This run uses the ASAP7 PDK with modified .lib files. The gates' delay, capacitance and power values were changed, so the results differ from those of the original ASAP7. The other PDK files (.lef, .gds, wire RC) are unchanged.

<file path="src/rtl/game_countdown_timer_if.sv">
// ---------------------------------------------------------------------------
// game_countdown_timer_if
// Groups the round-timer control inputs and display/status outputs.
//   master : drives tick/start/pause/finish, observes the timer outputs
//   slave  : the timer itself
// Signals:
//   tick      1-cycle pulse per second from the 1 Hz divider
//   start     level, starts/restarts a round
//   pause     level, holds the count while high
//   finish    level, player reached the exit
//   rem_tens  BCD tens of seconds remaining
//   rem_ones  BCD ones of seconds remaining
//   elapsed   binary seconds elapsed this round
//   hex1/hex0 active-low {g,f,e,d,c,b,a} patterns for rem_tens/rem_ones
//   running, warning, time_up, expired, finished  status flags
// ---------------------------------------------------------------------------
`timescale 1ns/1ps
interface game_countdown_timer_if;
  logic       tick;
  logic       start;
  logic       pause;
  logic       finish;
  logic [3:0] rem_tens;
  logic [3:0] rem_ones;
  logic [6:0] elapsed;
  logic [6:0] hex1;
  logic [6:0] hex0;
  logic       running;
  logic       warning;
  logic       time_up;
  logic       expired;
  logic       finished;

  modport master (
    output tick, start, pause, finish,
    input  rem_tens, rem_ones, elapsed, hex1, hex0,
    input  running, warning, time_up, expired, finished
  );

  modport slave (
    input  tick, start, pause, finish,
    output rem_tens, rem_ones, elapsed, hex1, hex0,
    output running, warning, time_up, expired, finished
  );
endinterface

</file>
<file path="src/rtl/game_countdown_timer.sv">
// ---------------------------------------------------------------------------
// game_countdown_timer
// Maze-game round timer. Each tick decrements a BCD seconds-remaining count
// and increments a binary elapsed count; a control FSM handles start, pause,
// finish and expiry. Two active-low seven-segment patterns drive the HEX
// displays.
// Parameters:
//   TIME_LIMIT      round length in seconds, 1..99
//   WARN_THRESHOLD  warning asserts in RUN when remaining <= this value
// Ports:
//   clock   system clock
//   resetn  synchronous, active-low reset
//   tmr     slave side of game_countdown_timer_if (controls in, status out)
// ---------------------------------------------------------------------------
`timescale 1ns/1ps
module game_countdown_timer #(
  parameter int TIME_LIMIT     = 99,
  parameter int WARN_THRESHOLD = 10
) (
  input  logic                   clock,
  input  logic                   resetn,
  game_countdown_timer_if.slave  tmr
);

  typedef enum logic [2:0] {
    IDLE     = 3'd0,
    RUN      = 3'd1,
    PAUSE    = 3'd2,
    EXPIRED  = 3'd3,
    FINISHED = 3'd4
  } state_t;

  localparam logic [3:0] LIMIT_TENS = 4'(TIME_LIMIT / 10);
  localparam logic [3:0] LIMIT_ONES = 4'(TIME_LIMIT % 10);
  localparam logic [6:0] WARN_LEVEL = 7'(WARN_THRESHOLD);
  localparam logic [6:0] ELAPSED_MAX = 7'd99;

  state_t     state;
  logic [3:0] rem_tens_q;
  logic [3:0] rem_ones_q;
  logic [6:0] elapsed_q;
  logic       time_up_q;

  // Remaining time as a plain binary value, used only for the warning compare.
  logic [6:0] rem_bin;
  logic       last_second;
  logic       rem_zero;

  assign rem_bin     = {3'b000, rem_tens_q} * 7'd10 + {3'b000, rem_ones_q};
  assign last_second = (rem_tens_q == 4'd0) && (rem_ones_q == 4'd1);
  assign rem_zero    = (rem_tens_q == 4'd0) && (rem_ones_q == 4'd0);

  // Active-low {g,f,e,d,c,b,a}; codes 10..15 blank the digit.
  function automatic logic [6:0] seg7(input logic [3:0] digit);
    logic [6:0] seg;
    // NOTE: every path assigns seg (default first), so no latch is inferred.
    seg = 7'b1111111;
    case (digit)
      4'd0: seg = 7'b1000000;
      4'd1: seg = 7'b1111001;
      4'd2: seg = 7'b0100100;
      4'd3: seg = 7'b0110000;
      4'd4: seg = 7'b0011001;
      4'd5: seg = 7'b0010010;
      4'd6: seg = 7'b0000010;
      4'd7: seg = 7'b1111000;
      4'd8: seg = 7'b0000000;
      4'd9: seg = 7'b0010000;
      default: seg = 7'b1111111;
    endcase
    return seg;
  endfunction

  always_ff @(posedge clock) begin
    // NOTE: non-blocking assignments so every register samples pre-edge values.
    if (!resetn) begin
      state      <= IDLE;
      rem_tens_q <= LIMIT_TENS;
      rem_ones_q <= LIMIT_ONES;
      elapsed_q  <= 7'd0;
      time_up_q  <= 1'b0;
    end else begin
      time_up_q <= 1'b0;
      case (state)
        IDLE: begin
          // A tick arriving with start is deliberately dropped.
          if (tmr.start) begin
            rem_tens_q <= LIMIT_TENS;
            rem_ones_q <= LIMIT_ONES;
            elapsed_q  <= 7'd0;
            state      <= RUN;
          end
        end

        RUN: begin
          if (tmr.finish) begin
            state <= FINISHED;
          end else if (tmr.pause) begin
            state <= PAUSE;
          end else if (tmr.tick && !rem_zero) begin
            // BCD decrement with borrow from the tens digit.
            if (rem_ones_q != 4'd0) begin
              rem_ones_q <= rem_ones_q - 4'd1;
            end else begin
              rem_ones_q <= 4'd9;
              rem_tens_q <= rem_tens_q - 4'd1;
            end
            if (elapsed_q != ELAPSED_MAX) begin
              elapsed_q <= elapsed_q + 7'd1;
            end
            if (last_second) begin
              state     <= EXPIRED;
              time_up_q <= 1'b1;
            end
          end
        end

        PAUSE: begin
          if (tmr.finish) begin
            state <= FINISHED;
          end else if (!tmr.pause) begin
            state <= RUN;
          end
        end

        EXPIRED, FINISHED: begin
          // Counters freeze; a held start restarts immediately.
          if (tmr.start) begin
            rem_tens_q <= LIMIT_TENS;
            rem_ones_q <= LIMIT_ONES;
            elapsed_q  <= 7'd0;
            state      <= RUN;
          end
        end

        default: state <= IDLE;
      endcase
    end
  end

  assign tmr.rem_tens = rem_tens_q;
  assign tmr.rem_ones = rem_ones_q;
  assign tmr.elapsed  = elapsed_q;
  assign tmr.hex1     = seg7(rem_tens_q);
  assign tmr.hex0     = seg7(rem_ones_q);
  assign tmr.running  = (state == RUN);
  assign tmr.expired  = (state == EXPIRED);
  assign tmr.finished = (state == FINISHED);
  assign tmr.warning  = (state == RUN) && (rem_bin <= WARN_LEVEL);
  assign tmr.time_up  = time_up_q;

endmodule

</file>
<file path="src/flat_wrapper.sv">
// flat-port wrapper written by rule: the top's interface ports become plain ports
module game_countdown_timer_flat 
#(
  parameter int TIME_LIMIT     = 99,
  parameter int WARN_THRESHOLD = 10
)
  (clock, resetn, tmr_tick, tmr_start, tmr_pause, tmr_finish, tmr_rem_tens, tmr_rem_ones, tmr_elapsed, tmr_hex1, tmr_hex0, tmr_running, tmr_warning, tmr_time_up, tmr_expired, tmr_finished);
  game_countdown_timer_if tmr_i ();
  input  logic clock;
  input  logic resetn;
  input wire logic [$bits(tmr_i.tick)-1:0] tmr_tick;
  input wire logic [$bits(tmr_i.start)-1:0] tmr_start;
  input wire logic [$bits(tmr_i.pause)-1:0] tmr_pause;
  input wire logic [$bits(tmr_i.finish)-1:0] tmr_finish;
  output wire logic [$bits(tmr_i.rem_tens)-1:0] tmr_rem_tens;
  output wire logic [$bits(tmr_i.rem_ones)-1:0] tmr_rem_ones;
  output wire logic [$bits(tmr_i.elapsed)-1:0] tmr_elapsed;
  output wire logic [$bits(tmr_i.hex1)-1:0] tmr_hex1;
  output wire logic [$bits(tmr_i.hex0)-1:0] tmr_hex0;
  output wire logic [$bits(tmr_i.running)-1:0] tmr_running;
  output wire logic [$bits(tmr_i.warning)-1:0] tmr_warning;
  output wire logic [$bits(tmr_i.time_up)-1:0] tmr_time_up;
  output wire logic [$bits(tmr_i.expired)-1:0] tmr_expired;
  output wire logic [$bits(tmr_i.finished)-1:0] tmr_finished;
  assign tmr_i.tick = tmr_tick;
  assign tmr_i.start = tmr_start;
  assign tmr_i.pause = tmr_pause;
  assign tmr_i.finish = tmr_finish;
  assign tmr_rem_tens = tmr_i.rem_tens;
  assign tmr_rem_ones = tmr_i.rem_ones;
  assign tmr_elapsed = tmr_i.elapsed;
  assign tmr_hex1 = tmr_i.hex1;
  assign tmr_hex0 = tmr_i.hex0;
  assign tmr_running = tmr_i.running;
  assign tmr_warning = tmr_i.warning;
  assign tmr_time_up = tmr_i.time_up;
  assign tmr_expired = tmr_i.expired;
  assign tmr_finished = tmr_i.finished;
  game_countdown_timer #(.TIME_LIMIT(TIME_LIMIT), .WARN_THRESHOLD(WARN_THRESHOLD)) u_core (.clock(clock), .resetn(resetn), .tmr(tmr_i));
endmodule
</file>
<file path="config.mk">
export PLATFORM = asap7
export DESIGN_NAME = game_countdown_timer_flat
export DESIGN_NICKNAME = d
export VERILOG_FILES = /design/src/rtl/game_countdown_timer_if.sv /design/src/rtl/game_countdown_timer.sv /design/src/flat_wrapper.sv
export SDC_FILE = /design/constraint.sdc
export NUM_CORES = 1
export LEC_CHECK = 0
export BC_NLDM_LIB_FILES = /design/modified/asap7sc7p5t_AO_RVT_FF_nldm_211120.lib /design/modified/asap7sc7p5t_INVBUF_RVT_FF_nldm_220122.lib /design/modified/asap7sc7p5t_OA_RVT_FF_nldm_211120.lib /design/modified/asap7sc7p5t_SIMPLE_RVT_FF_nldm_211120.lib /design/modified/asap7sc7p5t_SEQ_RVT_FF_nldm_220123.lib
export BUFFER_PORTS_ARGS = -buffer_cell BUFx2_ASAP7_75t_R
export CAP_MARGIN = 0
export CORE_AREA = 1 1 9.1 10.9
export CORNER = BC
export CTS_CLUSTER_DIAMETER = 5
export DETAILED_ROUTE_END_ITERATION = 16
export DIE_AREA = 0 0 10.1 11.9
export PLACE_DENSITY = 0.68
export SLEW_MARGIN = 25
export SYNTH_ARGS = -nofsm -noshare
export SYNTH_HDL_FRONTEND = slang
export SYNTH_SLANG_ARGS = --single-unit
</file>
<file path="constraint.sdc">
# times in ps, capacitances in fF
create_clock -name clock -period 810 [get_ports clock]
set_input_delay 162 -clock clock [delete_from_list [all_inputs] [get_ports clock]]
set_output_delay 162 -clock clock [all_outputs]
set_load 2 [all_outputs]
</file>
<file path="asap7_excerpts/config.mk">
# Some lines of asap7/config.mk
# The design's config.mk overrides what is set with ?=.
export DONT_USE_CELLS          = *x1p*_ASAP7* *xp*_ASAP7*
export DONT_USE_CELLS          += SDF* ICG*
export IO_PLACER_H             ?= M4
export IO_PLACER_V             ?= M5
export MIN_ROUTING_LAYER       ?= M2
export MIN_CLK_ROUTING_LAYER   ?= M4
export MAX_ROUTING_LAYER       ?= M7
</file>
<file path="asap7_excerpts/tech.lef">
# Some lines of asap7/lef/asap7_tech_1x_201209.lef
LAYER M1
  TYPE ROUTING ;
  DIRECTION VERTICAL ;
  PITCH 0.036 ;
  WIDTH 0.018 ;
END M1
LAYER M2
  TYPE ROUTING ;
  DIRECTION HORIZONTAL ;
  WIDTH 0.018 ;
  PITCH 0.045 0.036 ;
END M2
LAYER M3
  TYPE ROUTING ;
  DIRECTION VERTICAL ;
  PITCH 0.036 ;
  WIDTH 0.018 ;
END M3
LAYER M4
  TYPE ROUTING ;
  DIRECTION HORIZONTAL ;
  PITCH 0.048 ;
  WIDTH 0.024 ;
END M4
LAYER M5
  TYPE ROUTING ;
  DIRECTION VERTICAL ;
  PITCH 0.048 ;
  WIDTH 0.024 ;
END M5
LAYER M6
  TYPE ROUTING ;
  DIRECTION HORIZONTAL ;
  PITCH 0.064 ;
  WIDTH 0.032 ;
END M6
LAYER M7
  TYPE ROUTING ;
  DIRECTION VERTICAL ;
  PITCH 0.064 ;
  WIDTH 0.032 ;
  TYPE ROUTING ;
  DIRECTION VERTICAL ;
END M7
# Some lines of asap7/lef/asap7sc7p5t_28_R_1x_220121a.lef
SITE asap7sc7p5t
  CLASS CORE ;
  SIZE 0.054 BY 0.270 ;
END asap7sc7p5t
</file>
<file path="asap7_excerpts/setRC.tcl">
# Some lines of asap7/setRC.tcl
# Resistance in kohm and capacitance in fF, per um of wire. Final timing uses extracted values instead.
set_layer_rc -layer M2 -resistance 4.62311E-02 -capacitance 1.84542E-01
set_layer_rc -layer M3 -resistance 3.63251E-02 -capacitance 1.53955E-01
set_layer_rc -layer M4 -resistance 2.03083E-02 -capacitance 1.89434E-01
set_layer_rc -layer M5 -resistance 1.93005E-02 -capacitance 1.71593E-01
set_layer_rc -layer M6 -resistance 1.18619E-02 -capacitance 1.76146E-01
set_layer_rc -layer M7 -resistance 1.25311E-02 -capacitance 1.47030E-01
set_wire_rc -signal -resistance 3.23151E-02 -capacitance 1.73323E-01
set_wire_rc -clock -resistance 5.13971E-02 -capacitance 1.44549E-01
</file>
<file path="asap7_excerpts/modified/cells.lib">
/* modified .lib: these are not the original PDK's values */
/* Excerpt of the modified library that the flow read. Cells: for some kinds of gate, the type with
   the most instances after synthesis (run 1). Some cells of the worst setup path after layout (run
   1) are included. Delay tables are given for some arcs of that path, cut to the rows and columns
   near its slews and loads. Of an arc's conditions, only those that set its delay on the path are
   kept. Further tables are examples, with their first few index points only. All files have the
   units and conditions of the first. Other cells, attributes and tables are omitted. */
/* /design/modified/asap7sc7p5t_AO_RVT_FF_nldm_211120.lib (modified) */
library (asap7sc7p5t_AO_RVT_FF_nldm_211120) {
  delay_model : table_lookup;
  capacitive_load_unit (1,ff);
  leakage_power_unit : "1pW";
  time_unit : "1ps";
  voltage_unit : "1V";
  nom_voltage : 0.77;
  lu_table_template (delay_template_7x7_x1) {
    variable_1 : input_net_transition;
    variable_2 : total_output_net_capacitance;
  }
  power_lut_template (power_template_7x7_x1) {
    variable_1 : input_transition_time;
    variable_2 : total_output_net_capacitance;
  }
  cell (AO21x1_ASAP7_75t_R) {
    area : 0.08748;
    leakage_power () {
      value : 121.382;
    }
    pin (Y) {
      direction : output;
      function : "(A1 * A2) + (B)";
      internal_power () {
        related_pin : "B";
        when : "(!A1 * !A2)";
        rise_power (power_template_7x7_x1) {
          index_1 ("5, 10");
          index_2 ("0.72, 1.44");
          values ( \
            "0.138265, 0.14477", \
            "0.131626, 0.136978" \
          );
        }
      }
    }
    pin (A1) {
      direction : input;
      capacitance : 0.452606;
    }
    pin (A2) {
      direction : input;
      capacitance : 0.462946;
    }
    pin (B) {
      direction : input;
      capacitance : 0.463158;
    }
  }
  cell (AO22x1_ASAP7_75t_R) {
    area : 0.13122;
    pin (Y) {
      direction : output;
      function : "(A1 * A2) + (B1 * B2)";
      timing () {
        related_pin : "B1";
        timing_sense : positive_unate;
        timing_type : combinational;
        when : "(!A1 * A2 * B2)";
        cell_fall (delay_template_7x7_x1) {
          index_1 ("5, 10, 20");
          index_2 ("0.72, 1.44, 2.88");
          values ( \
            "25.9591, 29.3937, 35.1795", \
            "27.9898, 31.4174, 37.2228", \
            "32.5714, 35.9655, 41.6905" \
          );
        }
      }
    }
    pin (A1) {
      direction : input;
      capacitance : 0.303038;
    }
    pin (A2) {
      direction : input;
      capacitance : 0.329298;
    }
    pin (B1) {
      direction : input;
      capacitance : 0.320825;
    }
    pin (B2) {
      direction : input;
      capacitance : 0.340274;
    }
  }
}
/* /design/modified/asap7sc7p5t_INVBUF_RVT_FF_nldm_220122.lib (modified) */
library (asap7sc7p5t_INVBUF_RVT_FF_nldm_211120) {
  lu_table_template (delay_template_7x7_x1) {
    variable_1 : input_net_transition;
    variable_2 : total_output_net_capacitance;
  }
  power_lut_template (power_template_7x7_x1) {
    variable_1 : input_transition_time;
    variable_2 : total_output_net_capacitance;
  }
  cell (BUFx2_ASAP7_75t_R) {
    area : 0.0729;
    leakage_power () {
      value : 93.9369;
    }
    pin (Y) {
      direction : output;
      function : "A";
      timing () {
        related_pin : "A";
        timing_sense : positive_unate;
        timing_type : combinational;
        cell_fall (delay_template_7x7_x1) {
          index_1 ("5, 10");
          index_2 ("1.44, 2.88");
          values ( \
            "22.1019, 25.7491", \
            "24.8044, 28.4544" \
          );
        }
      }
    }
    pin (A) {
      direction : input;
      capacitance : 0.4097;
    }
  }
  cell (INVx1_ASAP7_75t_R) {
    area : 0.04374;
    leakage_power () {
      value : 58.0568;
    }
    pin (Y) {
      direction : output;
      function : "!A";
      timing () {
        related_pin : "A";
        timing_sense : negative_unate;
        timing_type : combinational;
        cell_rise (delay_template_7x7_x1) {
          index_1 ("5, 10");
          index_2 ("0.72, 1.44, 2.88");
          values ( \
            "5.09658, 7.03448, 10.8292", \
            "6.54694, 8.68469, 12.4623" \
          );
        }
      }
      internal_power () {
        related_pin : "A";
        rise_power (power_template_7x7_x1) {
          index_1 ("5, 10");
          index_2 ("0.72, 1.44");
          values ( \
            "0.220121, 0.226704", \
            "0.211939, 0.215901" \
          );
        }
      }
    }
    pin (A) {
      direction : input;
      capacitance : 0.64953;
    }
  }
}
/* /design/modified/asap7sc7p5t_OA_RVT_FF_nldm_211120.lib (modified) */
library (asap7sc7p5t_OA_RVT_FF_nldm_211120) {
  lu_table_template (delay_template_7x7_x1) {
    variable_1 : input_net_transition;
    variable_2 : total_output_net_capacitance;
  }
  cell (OA21x2_ASAP7_75t_R) {
    area : 0.10206;
    leakage_power () {
      value : 162.198;
    }
    pin (Y) {
      direction : output;
      function : "(A1 * B) + (A2 * B)";
      timing () {
        related_pin : "A1";
        timing_sense : positive_unate;
        timing_type : combinational;
        cell_rise (delay_template_7x7_x1) {
          index_1 ("5, 10, 20");
          index_2 ("1.44, 2.88");
          values ( \
            "18.3049, 21.2666", \
            "20.0153, 22.9777", \
            "23.2947, 26.2266" \
          );
        }
      }
    }
    pin (A1) {
      direction : input;
      capacitance : 0.457584;
    }
    pin (A2) {
      direction : input;
      capacitance : 0.479883;
    }
    pin (B) {
      direction : input;
      capacitance : 0.470878;
    }
  }
}
/* /design/modified/asap7sc7p5t_SIMPLE_RVT_FF_nldm_211120.lib (modified) */
library (asap7sc7p5t_SIMPLE_RVT_FF_nldm_250407) {
  lu_table_template (delay_template_7x7) {
    variable_1 : input_net_transition;
    variable_2 : total_output_net_capacitance;
  }
  cell (AND3x1_ASAP7_75t_R) {
    area : 0.08748;
    cell_leakage_power : 59.9685;
    leakage_power () {
      value : 59.9685;
    }
    pin (Y) {
      direction : output;
      function : "(A * B * C)";
      timing () {
        related_pin : "C";
        timing_sense : positive_unate;
        timing_type : combinational;
        cell_fall (delay_template_7x7) {
          index_1 ("5, 10, 20");
          index_2 ("0.72, 1.44");
          values ( \
            "11.8784, 13.9101", \
            "13.6268, 15.6558", \
            "16.6136, 18.6762" \
          );
        }
      }
    }
    pin (A) {
      direction : input;
      capacitance : 0.476925;
    }
    pin (B) {
      direction : input;
      capacitance : 0.447086;
    }
    pin (C) {
      direction : input;
      capacitance : 0.471154;
    }
  }
  cell (NAND2x1_ASAP7_75t_R) {
    area : 0.08748;
    cell_leakage_power : 118.297;
    leakage_power () {
      value : 118.297;
    }
    pin (Y) {
      direction : output;
      function : "(!A) + (!B)";
      timing () {
        related_pin : "A";
        timing_sense : negative_unate;
        timing_type : combinational;
        cell_rise (delay_template_7x7) {
          index_1 ("5, 10, 20");
          index_2 ("0.72, 1.44, 2.88");
          values ( \
            "13.1834, 16.5872, 23.2038", \
            "15.9698, 19.3939, 26.0556", \
            "20.9003, 24.9745, 31.8988" \
          );
        }
      }
    }
    pin (A) {
      direction : input;
      capacitance : 1.13293;
    }
    pin (B) {
      direction : input;
      capacitance : 1.13458;
    }
  }
  cell (NOR2x1_ASAP7_75t_R) {
    area : 0.08748;
    cell_leakage_power : 63.7633;
    leakage_power () {
      value : 63.7633;
    }
    pin (Y) {
      direction : output;
      function : "(!A * !B)";
      timing () {
        related_pin : "A";
        timing_sense : negative_unate;
        timing_type : combinational;
        cell_rise (delay_template_7x7) {
          index_1 ("5, 10, 20");
          index_2 ("0.72, 1.44, 2.88");
          values ( \
            "11.0517, 14.1287, 20.1469", \
            "13.0369, 16.2121, 22.2603", \
            "15.5943, 19.3801, 26.1007" \
          );
        }
      }
    }
    pin (A) {
      direction : input;
      capacitance : 1.18749;
    }
    pin (B) {
      direction : input;
      capacitance : 1.20357;
    }
  }
  cell (OR3x1_ASAP7_75t_R) {
    area : 0.08748;
    cell_leakage_power : 92.4645;
    leakage_power () {
      value : 92.4645;
    }
    pin (Y) {
      direction : output;
      function : "(A) + (B) + (C)";
      timing () {
        related_pin : "A";
        timing_sense : positive_unate;
        timing_type : combinational;
        cell_rise (delay_template_7x7) {
          index_1 ("5, 10");
          index_2 ("0.72, 1.44, 2.88");
          values ( \
            "14.5789, 17.6165, 23.3101", \
            "16.6326, 19.6741, 25.3786" \
          );
        }
      }
    }
    pin (A) {
      direction : input;
      capacitance : 0.634084;
    }
    pin (B) {
      direction : input;
      capacitance : 0.594791;
    }
    pin (C) {
      direction : input;
      capacitance : 0.62688;
    }
  }
  cell (XOR2x2_ASAP7_75t_R) {
    area : 0.16038;
    cell_leakage_power : 217.654;
    leakage_power () {
      value : 217.654;
    }
    pin (Y) {
      direction : output;
      function : "(A * !B) + (!A * B)";
      timing () {
        related_pin : "A";
        timing_sense : non_unate;
        timing_type : combinational;
        cell_rise (delay_template_7x7) {
          index_1 ("5, 10");
          index_2 ("1.44, 2.88");
          values ( \
            "33.7981, 37.5807", \
            "35.945, 39.7336" \
          );
        }
      }
    }
    pin (A) {
      direction : input;
      capacitance : 0.826536;
    }
    pin (B) {
      direction : input;
      capacitance : 0.897844;
    }
  }
}
/* /design/modified/asap7sc7p5t_SEQ_RVT_FF_nldm_220123.lib (modified) */
library (asap7sc7p5t_SEQ_RVT_FF_nldm_220123) {
  lu_table_template (delay_template_7x7) {
    variable_1 : input_net_transition;
    variable_2 : total_output_net_capacitance;
  }
  power_lut_template (passive_power_template_7x1) {
    variable_1 : input_transition_time;
  }
  cell (DFFHQNx1_ASAP7_75t_R) {
    area : 0.2916;
    leakage_power () {
      value : 182.345;
    }
    pin (QN) {
      direction : output;
      function : "IQN";
      timing () {
        related_pin : "CLK";
        timing_sense : non_unate;
        timing_type : rising_edge;
        cell_fall (delay_template_7x7) {
          index_1 ("20, 40");
          index_2 ("5.76, 11.52, 23.04");
          values ( \
            "54.1201, 68.7654, 95.7376", \
            "58.0006, 72.6356, 99.6207" \
          );
        }
      }
    }
    pin (CLK) {
      direction : input;
      capacitance : 0.422828;
      internal_power () {
        when : "(!D * !QN)";
        fall_power (passive_power_template_7x1) {
          index_1 ("5, 10, 20");
          values ( \
            "1.02921, 1.0209, 1.01351" \
          );
        }
      }
    }
    pin (D) {
      direction : input;
      capacitance : 0.503293;
    }
    ff (IQN,IQNN) {
      clocked_on : "CLK";
      next_state : "!D";
    }
  }
}
</file>
Results with the modified .lib:
## Word level (Yosys, flattened, before mapping)

Memory sizes are Yosys's and may differ from the RTL's. A register that Yosys moved wholly into a read port is not among the register bits.
Cells that the tools add are included.
Widths: inputs -> output; s select.

| word-level totals | value |
|---|---|
| bits in latches | 0 |
| word-level logic and storage cells | 77 |
| bits in registers | 19 |
| RAM bits | 0 |
| bits in read-only memories | 224 |
| memories | 2 |
| output and inout port bits | 34 |

Memories:

| memory | words | width | read ports | clocked after memory_dff | wr ports | RTL line | RTL |
|---|---|---|---|---|---|---|---|
| (name not given) | 16 | 7 | 1 | 1 | 0 | game_countdown_timer.sv:58 | `case (digit)` |
| (name not given) | 16 | 7 | 1 | 1 | 0 | game_countdown_timer.sv:58 |  |

| operators by class | value |
|---|---|
| order comparisons | 1 |
| div/mod/pow operators | 0 |
| shifts and indexed selects | 0 |
| equal/unequal tests | 15 |
| muxes and demuxes | 30 |
| $add $sub $neg | 4 |
| bitwise operators | 3 |
| multipliers | 1 |
| reduce and logical (&&, ||, !) cells | 16 |

Operators with widths:

| kind | number |
|---|---|
| $mux 4 | 13 |
| $mux 7 | 5 |
| $mux 3 | 7 |
| $pmux 4 s2 | 2 |
| $pmux 7 s2 | 1 |
| $reduce_and 6->1 | 2 |
| $pmux 3 s3 | 1 |
| $logic_not 4->1 | 2 |
| $ne 4x3->1 const B | 2 |
| $sub 4x1->4 const B | 2 |
| $add 7x1->7 const B | 1 |
| $add 7x4->7 | 1 |
| $le 7x4->1 const B | 1 |
| $ne 7x7->1 const B | 1 |
| $eq 3x2->1 const B | 2 |
| $mul 4x3->6 const B | 1 |
| $ne 2x1->1 const B | 3 |
| $ne 2x2->1 const B | 3 |
| $reduce_and 5->1 | 1 |
| $reduce_or 5->1 | 1 |
| $eq 4x1->1 const B | 1 |
| $logic_and 1x1->1 | 4 |
| $reduce_and 4->1 | 1 |
| $reduce_bool 4->1 | 1 |
| other kinds (9) | 11 |

## Longest topological paths before layout

Gate-level depths: netlist (run 1).

| logic depth | value |
|---|---|
| depth in word-level cells | 10 |
| gate-level depth with buffers | 12 |
| gate-level depth less buffers | 9 |

## Worst setup path before layout (run 1)

OpenSTA, ideal clock, no wires.

| timing path | value |
|---|---|
| kind | input-to-reg |
| start | input tmr_start |
| end | register u_core.tmr.hex0[6] (netlist name) |
| cell stages on the path | 10 |
| path buffers | 2 |
| arrival time | 465.1 ps |
| slack | 337.7 ps |
| required time | 802.8 ps |
| library setup time | 7.2 ps |
| path through | BUFx2 > INVx1 > OR4x1 > AO32x1 > OR3x2 > NAND3x2 > INVx5 > OR3x1 > OA211x2 > BUFx6f |

| on the way | value |
|---|---|
| cells in the longest elaborated chain, start to end | 4 |

RTL lines:

| what | RTL line | RTL |
|---|---|---|
| start, declared | flat_wrapper.sv:12 | `input wire logic [$bits(tmr_i.start)-1:0] tmr_start;` |
| $ne 2x1->1 (no line) | n/a |  |
| $reduce_and 5->1 (no line) | n/a |  |
| $mux 4 (no line) (2 in series) | n/a |  |

No other way between the ends.
A chain may end at the register's enable or synchronous reset.

## Worst setup path after layout (run 1)

| timing path | value |
|---|---|
| start | register u_core.rem_ones_q[1] (netlist: u_core.tmr.rem_ones[1]) |
| end | output tmr_warning |

| on the way | value |
|---|---|
| cells in the longest elaborated chain, start to end | 3 |

RTL lines:

| what | RTL line | RTL |
|---|---|---|
| start, declared | game_countdown_timer.sv:40 | `logic [3:0] rem_ones_q;` |
| start signal, assigned | game_countdown_timer.sv:103 | `rem_ones_q <= rem_ones_q - 4'd1;` |
| $add 7x4->7 | game_countdown_timer.sv:49 | `assign rem_bin = {3'b000, rem_tens_q} * 7'd10 + {3'b000, rem_ones_q};` |
| $le 7x4->1 | game_countdown_timer.sv:149 | `assign tmr.warning = (state == RUN) && (rem_bin <= WARN_LEVEL);` |
| $logic_and 1x1->1 | game_countdown_timer.sv:149 |  |
| end, declared | flat_wrapper.sv:21 | `output wire logic [$bits(tmr_i.warning)-1:0] tmr_warning;` |

No other way between the ends.

## Use of the excerpt's cells after synthesis (run 1)

Instances and area:

| library cell | number | area (µm²) |
|---|---|---|
| INVx1 | 40 | 1.750 |
| DFFHQNx1 | 33 | 9.623 |
| AO21x1 | 22 | 1.925 |
| AND3x1 | 17 | 1.487 |
| OA21x2 | 11 | 1.123 |
| NAND2x1 | 10 | 0.875 |
| OR3x1 | 8 | 0.700 |
| BUFx2 | 5 | 0.364 |
| NOR2x1 | 4 | 0.350 |
| XOR2x2 | 3 | 0.481 |
| AO22x1 | 2 | 0.262 |
| other types (31) | 98 | 11.460 |
| all cells | 253 | 30.399 |

## Slew, load and delay along the final worst setup path (run 1)

Extracted parasitics: loads include the wires, and delays are computed at the effective capacitance, not at the whole load.

| start of the path | value |
|---|---|
| kind | reg-to-output |
| launch clock arrival | 59.1 ps |

Arc by arc:

| library cell | arc | edges | wire delay to the input (ps) | slew at the input (ps) | fanout | load capacitance (fF) | cell delay (ps) | arrival at the output (ps) |
|---|---|---|---|---|---|---|---|---|
| DFFHQNx1 | CLK to QN | rise to fall | 0.0 | 33.7 | 9 | 6.28 | 57.7 | 116.8 |
| AO21x1 | A1 to Y | fall to fall | 0.4 | 41.7 | 1 | 0.39 | 32.0 | 149.1 |
| AO22x1 | B1 to Y | fall to fall | 0.0 | 9.4 | 1 | 0.35 | 26.0 | 175.1 |
| AO22x1 | B1 to Y | fall to fall | 0.0 | 10.6 | 1 | 0.53 | 27.4 | 202.5 |
| AND3x1 | C to Y | fall to fall | 0.0 | 11.6 | 1 | 0.54 | 13.6 | 216.1 |
| AO21x1 | B to Y | fall to fall | 0.0 | 5.9 | 1 | 0.59 | 21.5 | 237.6 |
| AND3x1 | C to Y | fall to fall | 0.0 | 9.5 | 1 | 0.51 | 12.8 | 250.5 |
| BUFx2 | A to Y | fall to fall | 0.0 | 5.8 | 1 | 2.25 | 24.5 | 275.0 |

| at the end point | value |
|---|---|
| arrival time | 275.3 ps |
| required time | 648.0 ps |
| slack | 372.7 ps |

Results with the modified .lib:
==> results by group, run 1 <==
Global route
  – Vias in the first global route: 2104
  – GRT Overall Usage: 0.0599
  – Largest net degree at the start of global routing: 18
  – First-pass GRT wire length: 939 um
  – Grt total ovfl: 0

Timing
  – Setup TNS: 0 ps
  – Max_slew headroom: 0.768
  – Setup Skew: 4.33 ps
  – Hold_ws: 58.1 ps
  – Fmax: 2290 MHz
  – Final Cycle Share: 0.540
  – Actual slew at the worst max-slew pin: 74.1 ps
  – Final Hold Fails: 0
  – Final Setup Violations: 0
  – RSZ-0062 raised after global routing: false
  – Minimum clock period: 437 ps
  – Max-slew violations: 0

Clocking
  – CTS H-tree lvls: 2
  – Total CTS buffers: 5
  – CTS root buffer: BUFx2
  – CTS tree: done
  – Deepest clock path buffer count: 2
  – Number of setup buffers added after CTS: 0
  – Clk sinks: 33
  – Worst-Skew Late Latency: 60 ps
  – Cts repair resizes: 0
  – Hold Buf Count CTS: 0
  – Reg clk slew, reported paths: 34 ps

Worst setup path
  – CP startpoint kind: register
  – FF-to-FF End: u_core.tmr.hex1[4]
  – WP data required: 648 ps
  – Critical Path Fanout Max: 9
  – Flop-to-flop setup slack: 448 ps
  – Crit path DAT: 275 ps
  – R2r startpoint: u_core.tmr.rem_ones[0]
  – Reg2reg path depth: 8
  – CP Class: reg -> out
  – CP Capture Type: output port

Min path
  – Worst hold path class: reg -> reg
  – Hold path depth: 2
  – WHS Endpoint: u_core.tmr.elapsed[5]
  – Hold Path Origin: u_core.tmr.elapsed[5]

Drt
  – Residual DRC: 0
  – First DRT Iteration DRCs: 73
  – Drt pass-1 iters: 3
  – Routed Antenna Nets: 0
  – Drt total wl: 565 um
  – Vias per Instance: 6.32
  – DR vias: 2237
  – Routed length per instance: 1.60 um

Die
  – Initial core utilization: 0.389
  – Die height: 11.9 um
  – Core area: 78.2 um2
  – DIE WIDTH: 10.1 um
  – I/O pin count: 40
  – Die Area: 120 um2
  – Core Rows: 36

Synth
  – Seq/Total Area, Yosys: 0.317
  – Post-synthesis compound-gate area fraction: 0.233
  – Syn nets: 259
  – Most common cell in the netlist: INVx1
  – Yosys cell types: 42
  – Yosys reg bits: 33
  – Dominant synthesized flop cell: DFFHQNx1
  – Post-Synthesis Cells: 253
  – Mapped cell area: 30.4 um2
  – Syn. warnings: 1
  – Simple-gate share of the synthesized area: 0.285
  – Synth area leaders: DFFHQNx1 32%, AO21x1 6.3%, INVx1 5.8%
  – Mean Syn Cell Area: 0.120 um2
  – Area fraction of the dominant cell type after synthesis: 0.317
  – Post-synthesis xor/xnor area fraction: 0.0264
  – Largest family of logic cells by synthesized area: simple AND/OR/NAND/NOR gates
  – Post-synthesis adder-cell area fraction: 0
  – Synth cell count leaders: 40 x INVx1, 33 x DFFHQNx1, 22 x AO21x1
  – Area leader, netlist: DFFHQNx1
  – Async S/R FF share, synth: 0

Run status
  – Status: finished, final reports clean

Finish
  – Antenna Cells: 0
  – Area Overhead vs Synth: 11.5%
  – Final Core Density: 0.433
  – # nets final: 287
  – Layout cell share with drive strength beyond 1: 0.383

Place
  – Post-DP HPWL: 446 um
  – Port bufs: 39
  – Routability Congestion: 0.515

Power and ir drop
  – Peak supply drop: 0.793 mV
  – Leak: 28.7 nW
  – Pwr dens: 4550 nW/um2

Flow run
  – Max cap viols: 0
==> metal layers <==
metal | share of wire | GRT usage | wire length, um
M5 | 0.042 | 0.0221 | 24
M7 | 0 | 0 | 0
M6 | 0 | 0 | 0
M3 | 0.47 | 0.117 | 267
M2 | 0.38 | 0.134 | 217
M4 | 0.097 | 0.0196 | 55
==> through the flow <==
stage               total power (W)  setup WS (ps)  instances  instance area [um2]
global route               0.000158            360        354                 33.9
finish                     0.000154            373        354                 33.9
CTS                        0.000155            371        354                 33.9
global placement           0.000125            325        346                 33.3
detailed placement         0.000125            321        346                 33.3
floorplan                  0.000125            338        253                 30.4
==> cell type report <==
cell class / count / area (um2)
fillers: 449 / 44.3
multi-input cells: 156 / 16.5
flip-flops and latches: 33 / 9.62
repair buffers: 39 / 2.84
inverters: 46 / 2.20
well taps: 72 / 2.10
clock buffers: 6 / 0.467
clock inverters: 2 / 0.117
==> worst max path at each step <==
stage                                       from            endpoint  cells after the start
after global routing      u_core.tmr.rem_ones[1]         tmr_warning                      7
after CTS                 u_core.tmr.rem_ones[1]         tmr_warning                      7
final                     u_core.tmr.rem_ones[1]         tmr_warning                      7
after floorplan                        tmr_start  u_core.tmr.hex0[6]                     10
after global placement                 tmr_pause  u_core.tmr.hex1[3]                      9
after detailed placement               tmr_pause  u_core.tmr.hex1[3]                      9
==> power breakdown <==
part           internal (W)  switching (W)
clock network     0.0000143      0.0000182
logic             0.0000159      0.0000126
registers         0.0000905     0.00000254
total              0.000121      0.0000334
==> cell families after synthesis <==
kind of cell,after synthesis
flops,33
simple gates,89
xor+xnor,5
buf+inv,64
compound gates,62
==> cells in the final DEF (no fill, tap or decap), types with 8 or more instances in the layout <==
cell,netlist,routed
OR3x1,8,8
AND3x1,17,17
NAND2x1,10,10
BUFx2,5,44
INVx1,40,40
AO21x1,22,22
DFFHQNx1,33,33
OA21x2,11,11
AND4x1,10,10
AND2x2,15,15
==> sequential cells by signal, summed over array words and instances, names as in the netlist <==
signal,flops
u_core.tmr.hex0,7
u_core.tmr.rem_tens,4
u_core.tmr.elapsed,7
u_core.state,3
u_core.tmr.time_up,1
u_core.tmr.rem_ones,4
u_core.tmr.hex1,7
==> worst max-delay path, cell delays in order, from the launching register on <==
cell and delay [ps]:
DFFHQNx1 58, AO21x1 32, AO22x1 26, AO22x1 27
AND3x1 14, AO21x1 21, AND3x1 13, BUFx2 24
(Power assumes the default switching activity.)
==> inputs of run 2 (changes only) <==
clock period = 430 ps   (was 810 ps; I/O delays follow)
Results with the modified .lib:
==> results by group, run 2 (synthesis results as in run 1) <==
Run status
  – Status: finished, final reports clean

Worst setup path
  – FF-to-FF End: u_core.tmr.hex1[4]
  – CP startpoint kind: register
  – Worst path slowest cell: DFFHQNx1
  – R2r startpoint: u_core.tmr.rem_ones[0]
  – CP Class: reg -> out
  – Critical Path Fanout Max: 9
  – Reg2reg path depth: 8
  – CP bufs+invs: 1
  – Crit path DAT: 278 ps
  – Flop-to-flop setup slack: 69 ps
  – Crit path cell chain: AO21x1, AO22x1, AO22x1, AND3x1, AO21x1, AND3x1, BUFx2
  – Crit path from: u_core.tmr.rem_tens[0]
  – CP Capture Type: output port
  – Slowest stage delay, CP: 59 ps
  – Delay-heaviest family, CP: compound AO/OA/AOI/OAI gates
  – WP data required: 344 ps

Timing
  – Final Cycle Share: 0.845
  – Setup TNS: 0 ps
  – Setup Skew: 4.28 ps
  – Hold_ws: 58.4 ps
  – Actual slew at the worst max-slew pin: 72.7 ps
  – RSZ-0062 raised after global routing: false
  – Minimum clock period: 364 ps
  – Fmax: 2750 MHz
  – Max-slew violations: 0
  – Max_slew headroom: 0.773
  – Final Hold Fails: 0
  – Final Setup Violations: 0

Drt
  – Drt total wl: 569 um
  – Routed length per instance: 1.60 um
  – Routed Antenna Nets: 0
  – Residual DRC: 0
  – Drt pass-1 iters: 4
  – First DRT Iteration DRCs: 62
  – DR vias: 2241
  – Vias per Instance: 6.31

Finish
  – Area Overhead vs Synth: 12.9%
  – Antenna Cells: 0
  – Layout cell share with drive strength beyond 1: 0.385
  – Commonest non-fill, non-tap cell in the layout: BUFx2
  – # nets final: 288
  – Commonest cells after routing, fill and taps aside: 44 x BUFx2, 40 x INVx1, 33 x DFFHQNx1, 22 x AO21x1, 17 x AND3x1
  – Layout Cells excl Fill: 355

Global route
  – First-pass GRT wire length: 934 um
  – Vias in the first global route: 2070
  – GRT Overall Usage: 0.0598
  – Grt total ovfl: 0
  – Largest net degree at the start of global routing: 17

Die
  – Core Rows: 36
  – Initial core utilization: 0.389
  – Die Area: 120 um2
  – Core area: 78.2 um2
  – DIE WIDTH: 10.1 um
  – I/O pin count: 40
  – Die height: 11.9 um

Clocking
  – CTS root buffer: BUFx2
  – Deepest clock path buffer count: 2
  – Hold Buf Count CTS: 0
  – Reg clk slew, reported paths: 34 ps
  – Clk sinks: 33
  – CTS H-tree lvls: 2
  – CTS tree: done
  – Cts repair resizes: 0
  – Total CTS buffers: 5
  – Worst-Skew Late Latency: 60 ps
  – Number of setup buffers added after CTS: 0

Min path
  – Hold Path Origin: u_core.tmr.elapsed[5]
  – Hold path depth: 2
  – WHS Endpoint: u_core.tmr.elapsed[5]
  – Worst hold path class: reg -> reg

Place
  – Post-DP HPWL: 448 um
  – Port bufs: 39
  – Post-Place Cells: 347
  – Routability Congestion: 0.516

Power and ir drop
  – Pwr dens: 9300 nW/um2
  – Leak: 29.1 nW
  – Peak supply drop: 2.23 mV

Flow run
  – Max cap viols: 0
==> run 2: cell types whose count changed in the layout (fill, tap and decap cells not counted) <==
| cell | previous run | this run |
|---|---|---|
| BUFx16f | 0 | 1 |
| BUFx3 | 0 | 1 |
| BUFx4f | 0 | 1 |
| INVx2 | 4 | 2 |
==> run 2: where the power goes <==
part	switching [W]	total, W	leakage [nW]	internal (W)
Clock	0.0000342	0.0000898	0.763	0.0000556
Sequential	0.00000471	0.000175	6.29	0.000170
Combinational	0.0000239	0.0000542	22.0	0.0000302
==> run 2: worst register-to-register path, delay by kind of cell (launching register included) <==
family	cells	stage delay, ps
AOI/OAI and AO/OA	2	89
buffers and inverters	1	11
DFF	1	62
and+or+nand+nor	5	190
==> run 2: layout make-up <==
cell class,instances,area (um2)
well taps,72,2.10
repair buffers,40,2.93
clock buffers,8,0.904
multi-input cells,156,16.5
flip-flops and latches,33,9.62
inverters,46,2.20
fillers,405,43.9
==> run 2: worst max path at each step <==
stage	to	cells after the start	slack [ps]
floorplan	u_core.tmr.hex0[6]	10	34
global placement	u_core.tmr.hex1[3]	9	21
detailed placement	u_core.tmr.hex0[6]	9	18
CTS	tmr_warning	7	66
global route	u_core.tmr.hex1[3]	8	54
finish	tmr_warning	7	66
==> run 2: stage by stage <==
step / setup WS [ps] / total power, W / cell area, um2 / utilization
4_1_cts: 66.4 / 0.000320 / 34.3 / 0.439
5_1_grt: 53.9 / 0.000327 / 34.3 / 0.439
2_1_floorplan: 33.7 / 0.000235 / 30.4 / -
6_report: 66.5 / 0.000319 / 34.3 / 0.439
3_3_place_gp: 21.1 / 0.000236 / 33.4 / 0.427
3_5_place_dp: 17.8 / 0.000236 / 33.4 / 0.427
==> run 2: metal layers <==
layer | routed length (um) | vias to the layer above | part of all wire | GRT usage
M6 | 0 | 0 | 0 | 0
M5 | 24 | 0 | 0.042 | 0.0217
M7 | 0 | - | 0 | 0
M2 | 225 | 1168 | 0.40 | 0.137
M4 | 52 | 19 | 0.091 | 0.0214
M3 | 266 | 125 | 0.47 | 0.113
M1 | - | 929 | - | -
==> inputs of run 3 (changes only) <==
PLACE_DENSITY = 0.7   (was 0.68)
clock period = 300 ps   (was 430 ps; I/O delays follow)
Results with the modified .lib:
==> results by group, run 3 (synthesis results as in run 1) <==
Run status
  – Status: finished with violations
  – Violated checks: negative setup slack

Drt
  – Routed length per instance: 1.55 um
  – Vias per Instance: 6.05
  – Wire length on M3: 330 um
  – Drt total wl: 653 um
  – DR vias: 2552
  – First DRT Iteration DRCs: 67
  – Routed Antenna Nets: 0
  – Residual DRC: 0
  – WL M2: 244 um
  – Drt pass-1 iters: 4
  – Routed wl M4: 57 um

Clocking
  – Worst-Skew Late Latency: 62 ps
  – Hold Buf Count CTS: 0
  – Reg clk slew, reported paths: 39 ps
  – Total CTS buffers: 5
  – Clk sinks: 33
  – Deepest clock path buffer count: 2
  – CTS root buffer: BUFx2
  – CTS tree: done
  – CTS H-tree lvls: 2

Finish
  – FF+latch area: 9.65 um2
  – # nets final: 355
  – Multi-input gate area: 16.9 um2
  – Post-layout instance area: 41.3 um2
  – Layout Cells excl Fill: 422
  – Commonest cells after routing, fill and taps aside: 57 x BUFx3, 43 x BUFx2, 38 x INVx1, 31 x DFFHQNx1, 20 x AO21x1
  – FILL cells: 428
  – Area Overhead vs Synth: 35.9%
  – Layout cell share with drive strength beyond 1: 0.534
  – Antenna Cells: 0
  – Commonest non-fill, non-tap cell in the layout: BUFx3

Worst setup path
  – Crit path DAT: 288 ps
  – CP Capture Type: output port
  – Critical Path Fanout Max: 2
  – Flop-to-flop setup slack: -34 ps
  – WP data required: 240 ps
  – CP startpoint kind: register
  – CP Class: reg -> out

Timing
  – RSZ-0062 raised after global routing: true
  – Final Setup Violations: 21
  – Final Hold Fails: 0
  – Final Cycle Share: 1.16
  – Minimum clock period: 348 ps
  – Max-slew violations: 0
  – Setup ws final: -48.4 ps
  – Fmax: 2870 MHz
  – Actual slew at the worst max-slew pin: 57.2 ps
  – Setup Skew: 6.45 ps
  – Max_slew headroom: 0.821

Place
  – Port bufs: 39
  – Post-Place Worst Slack: -62.5 ps
  – Post-DP HPWL: 503 um
  – Post-Place Cells: 402
  – DP Area: 38.5 um2
  – Routability Congestion: 0.535

Flow run
  – Max cap viols: 0

Power and ir drop
  – Peak supply drop: 4.02 mV
  – Leak: 39.4 nW
  – Total Power: 0.000490 W
  – Pwr dens: 11900 nW/um2

Die
  – DIE WIDTH: 10.1 um
  – Core area: 78.2 um2
  – Die height: 11.9 um
  – I/O pin count: 40
  – Initial core utilization: 0.389
  – Core Rows: 36
  – Die Area: 120 um2

Min path
  – Worst hold path class: in -> reg

Global route
  – GRT Overall Usage: 0.0677
  – Largest net degree at the start of global routing: 17
  – Grt total ovfl: 0
  – Vias in the first global route: 2400
  – First-pass GRT wire length: 1050 um
[run 3: cell types whose count changed in the layout (fill, tap and decap cells not counted), moves of 3 or more]
cell | before | now
NAND2x2 | 1 | 4
BUFx3 | 1 | 57
BUFx6f | 0 | 11
NAND2x1 | 10 | 7
[run 3: area by class of cell]
type | count | share of cell area
flip-flops and latches | 33 | 0.234
clock buffers | 7 | 0.0194
multi-input cells | 156 | 0.410
well taps | 72 | 0.0508
repair buffers | 107 | 0.229
clock inverters | 1 | 0.00176
inverters | 46 | 0.0550
[run 3: path summary, 6_finish.rpt]
check | cells after the start | start | to
worst max register to register | 9 | u_core.tmr.rem_ones[1] | u_core.tmr.hex1[3]
worst min-delay path | 4 | resetn | u_core.state[0]
worst min register to register | 2 | u_core.tmr.elapsed[5] | u_core.tmr.elapsed[5]
worst max-delay path | 9 | u_core.tmr.rem_ones[3] | tmr_warning
[run 3: power breakdown]
group | internal (W) | switching, W | leakage (nW)
registers | 0.000245 | 0.00000344 | 6.39
clock network | 0.0000736 | 0.0000528 | 0.768
logic | 0.0000717 | 0.0000438 | 32.3
[run 3: what timing repair did]
item	in CTS	in global routing
gates resized for setup	13	12
setup buffers	9	4
pin swaps	14	12
setup endpoints to repair	18	20
[run 3: metrics by stage]
stage                      util  hold slack [ps]  TNS [ps]
after floorplan               -             54.3      -448
after global placement    0.492             57.5      -936
after detailed placement  0.492             57.6     -1021
after CTS                 0.518             48.9      -288
after global routing      0.528             48.3      -635
final                     0.528             49.8      -411
[run 3: critical path: stages (launching register included)]
cell	delay, ps
DFFHQNx1	41
BUFx3	26
BUFx6f	21
AO21x1	19
AO22x1	25
AO22x1	26
AND3x1	12
AO21x1	21
AND3x1	15
BUFx6f	21
[run 3: metal layers]
metal / vias to the layer above / share of wire / GRT usage
M1: 1063 / - / -
M3: 128 / 0.51 / 0.139
M6: 0 / 0 / 0
M2: 1340 / 0.37 / 0.144
M4: 21 / 0.087 / 0.0227
M7: - / 0 / 0
M5: 0 / 0.032 / 0.0235
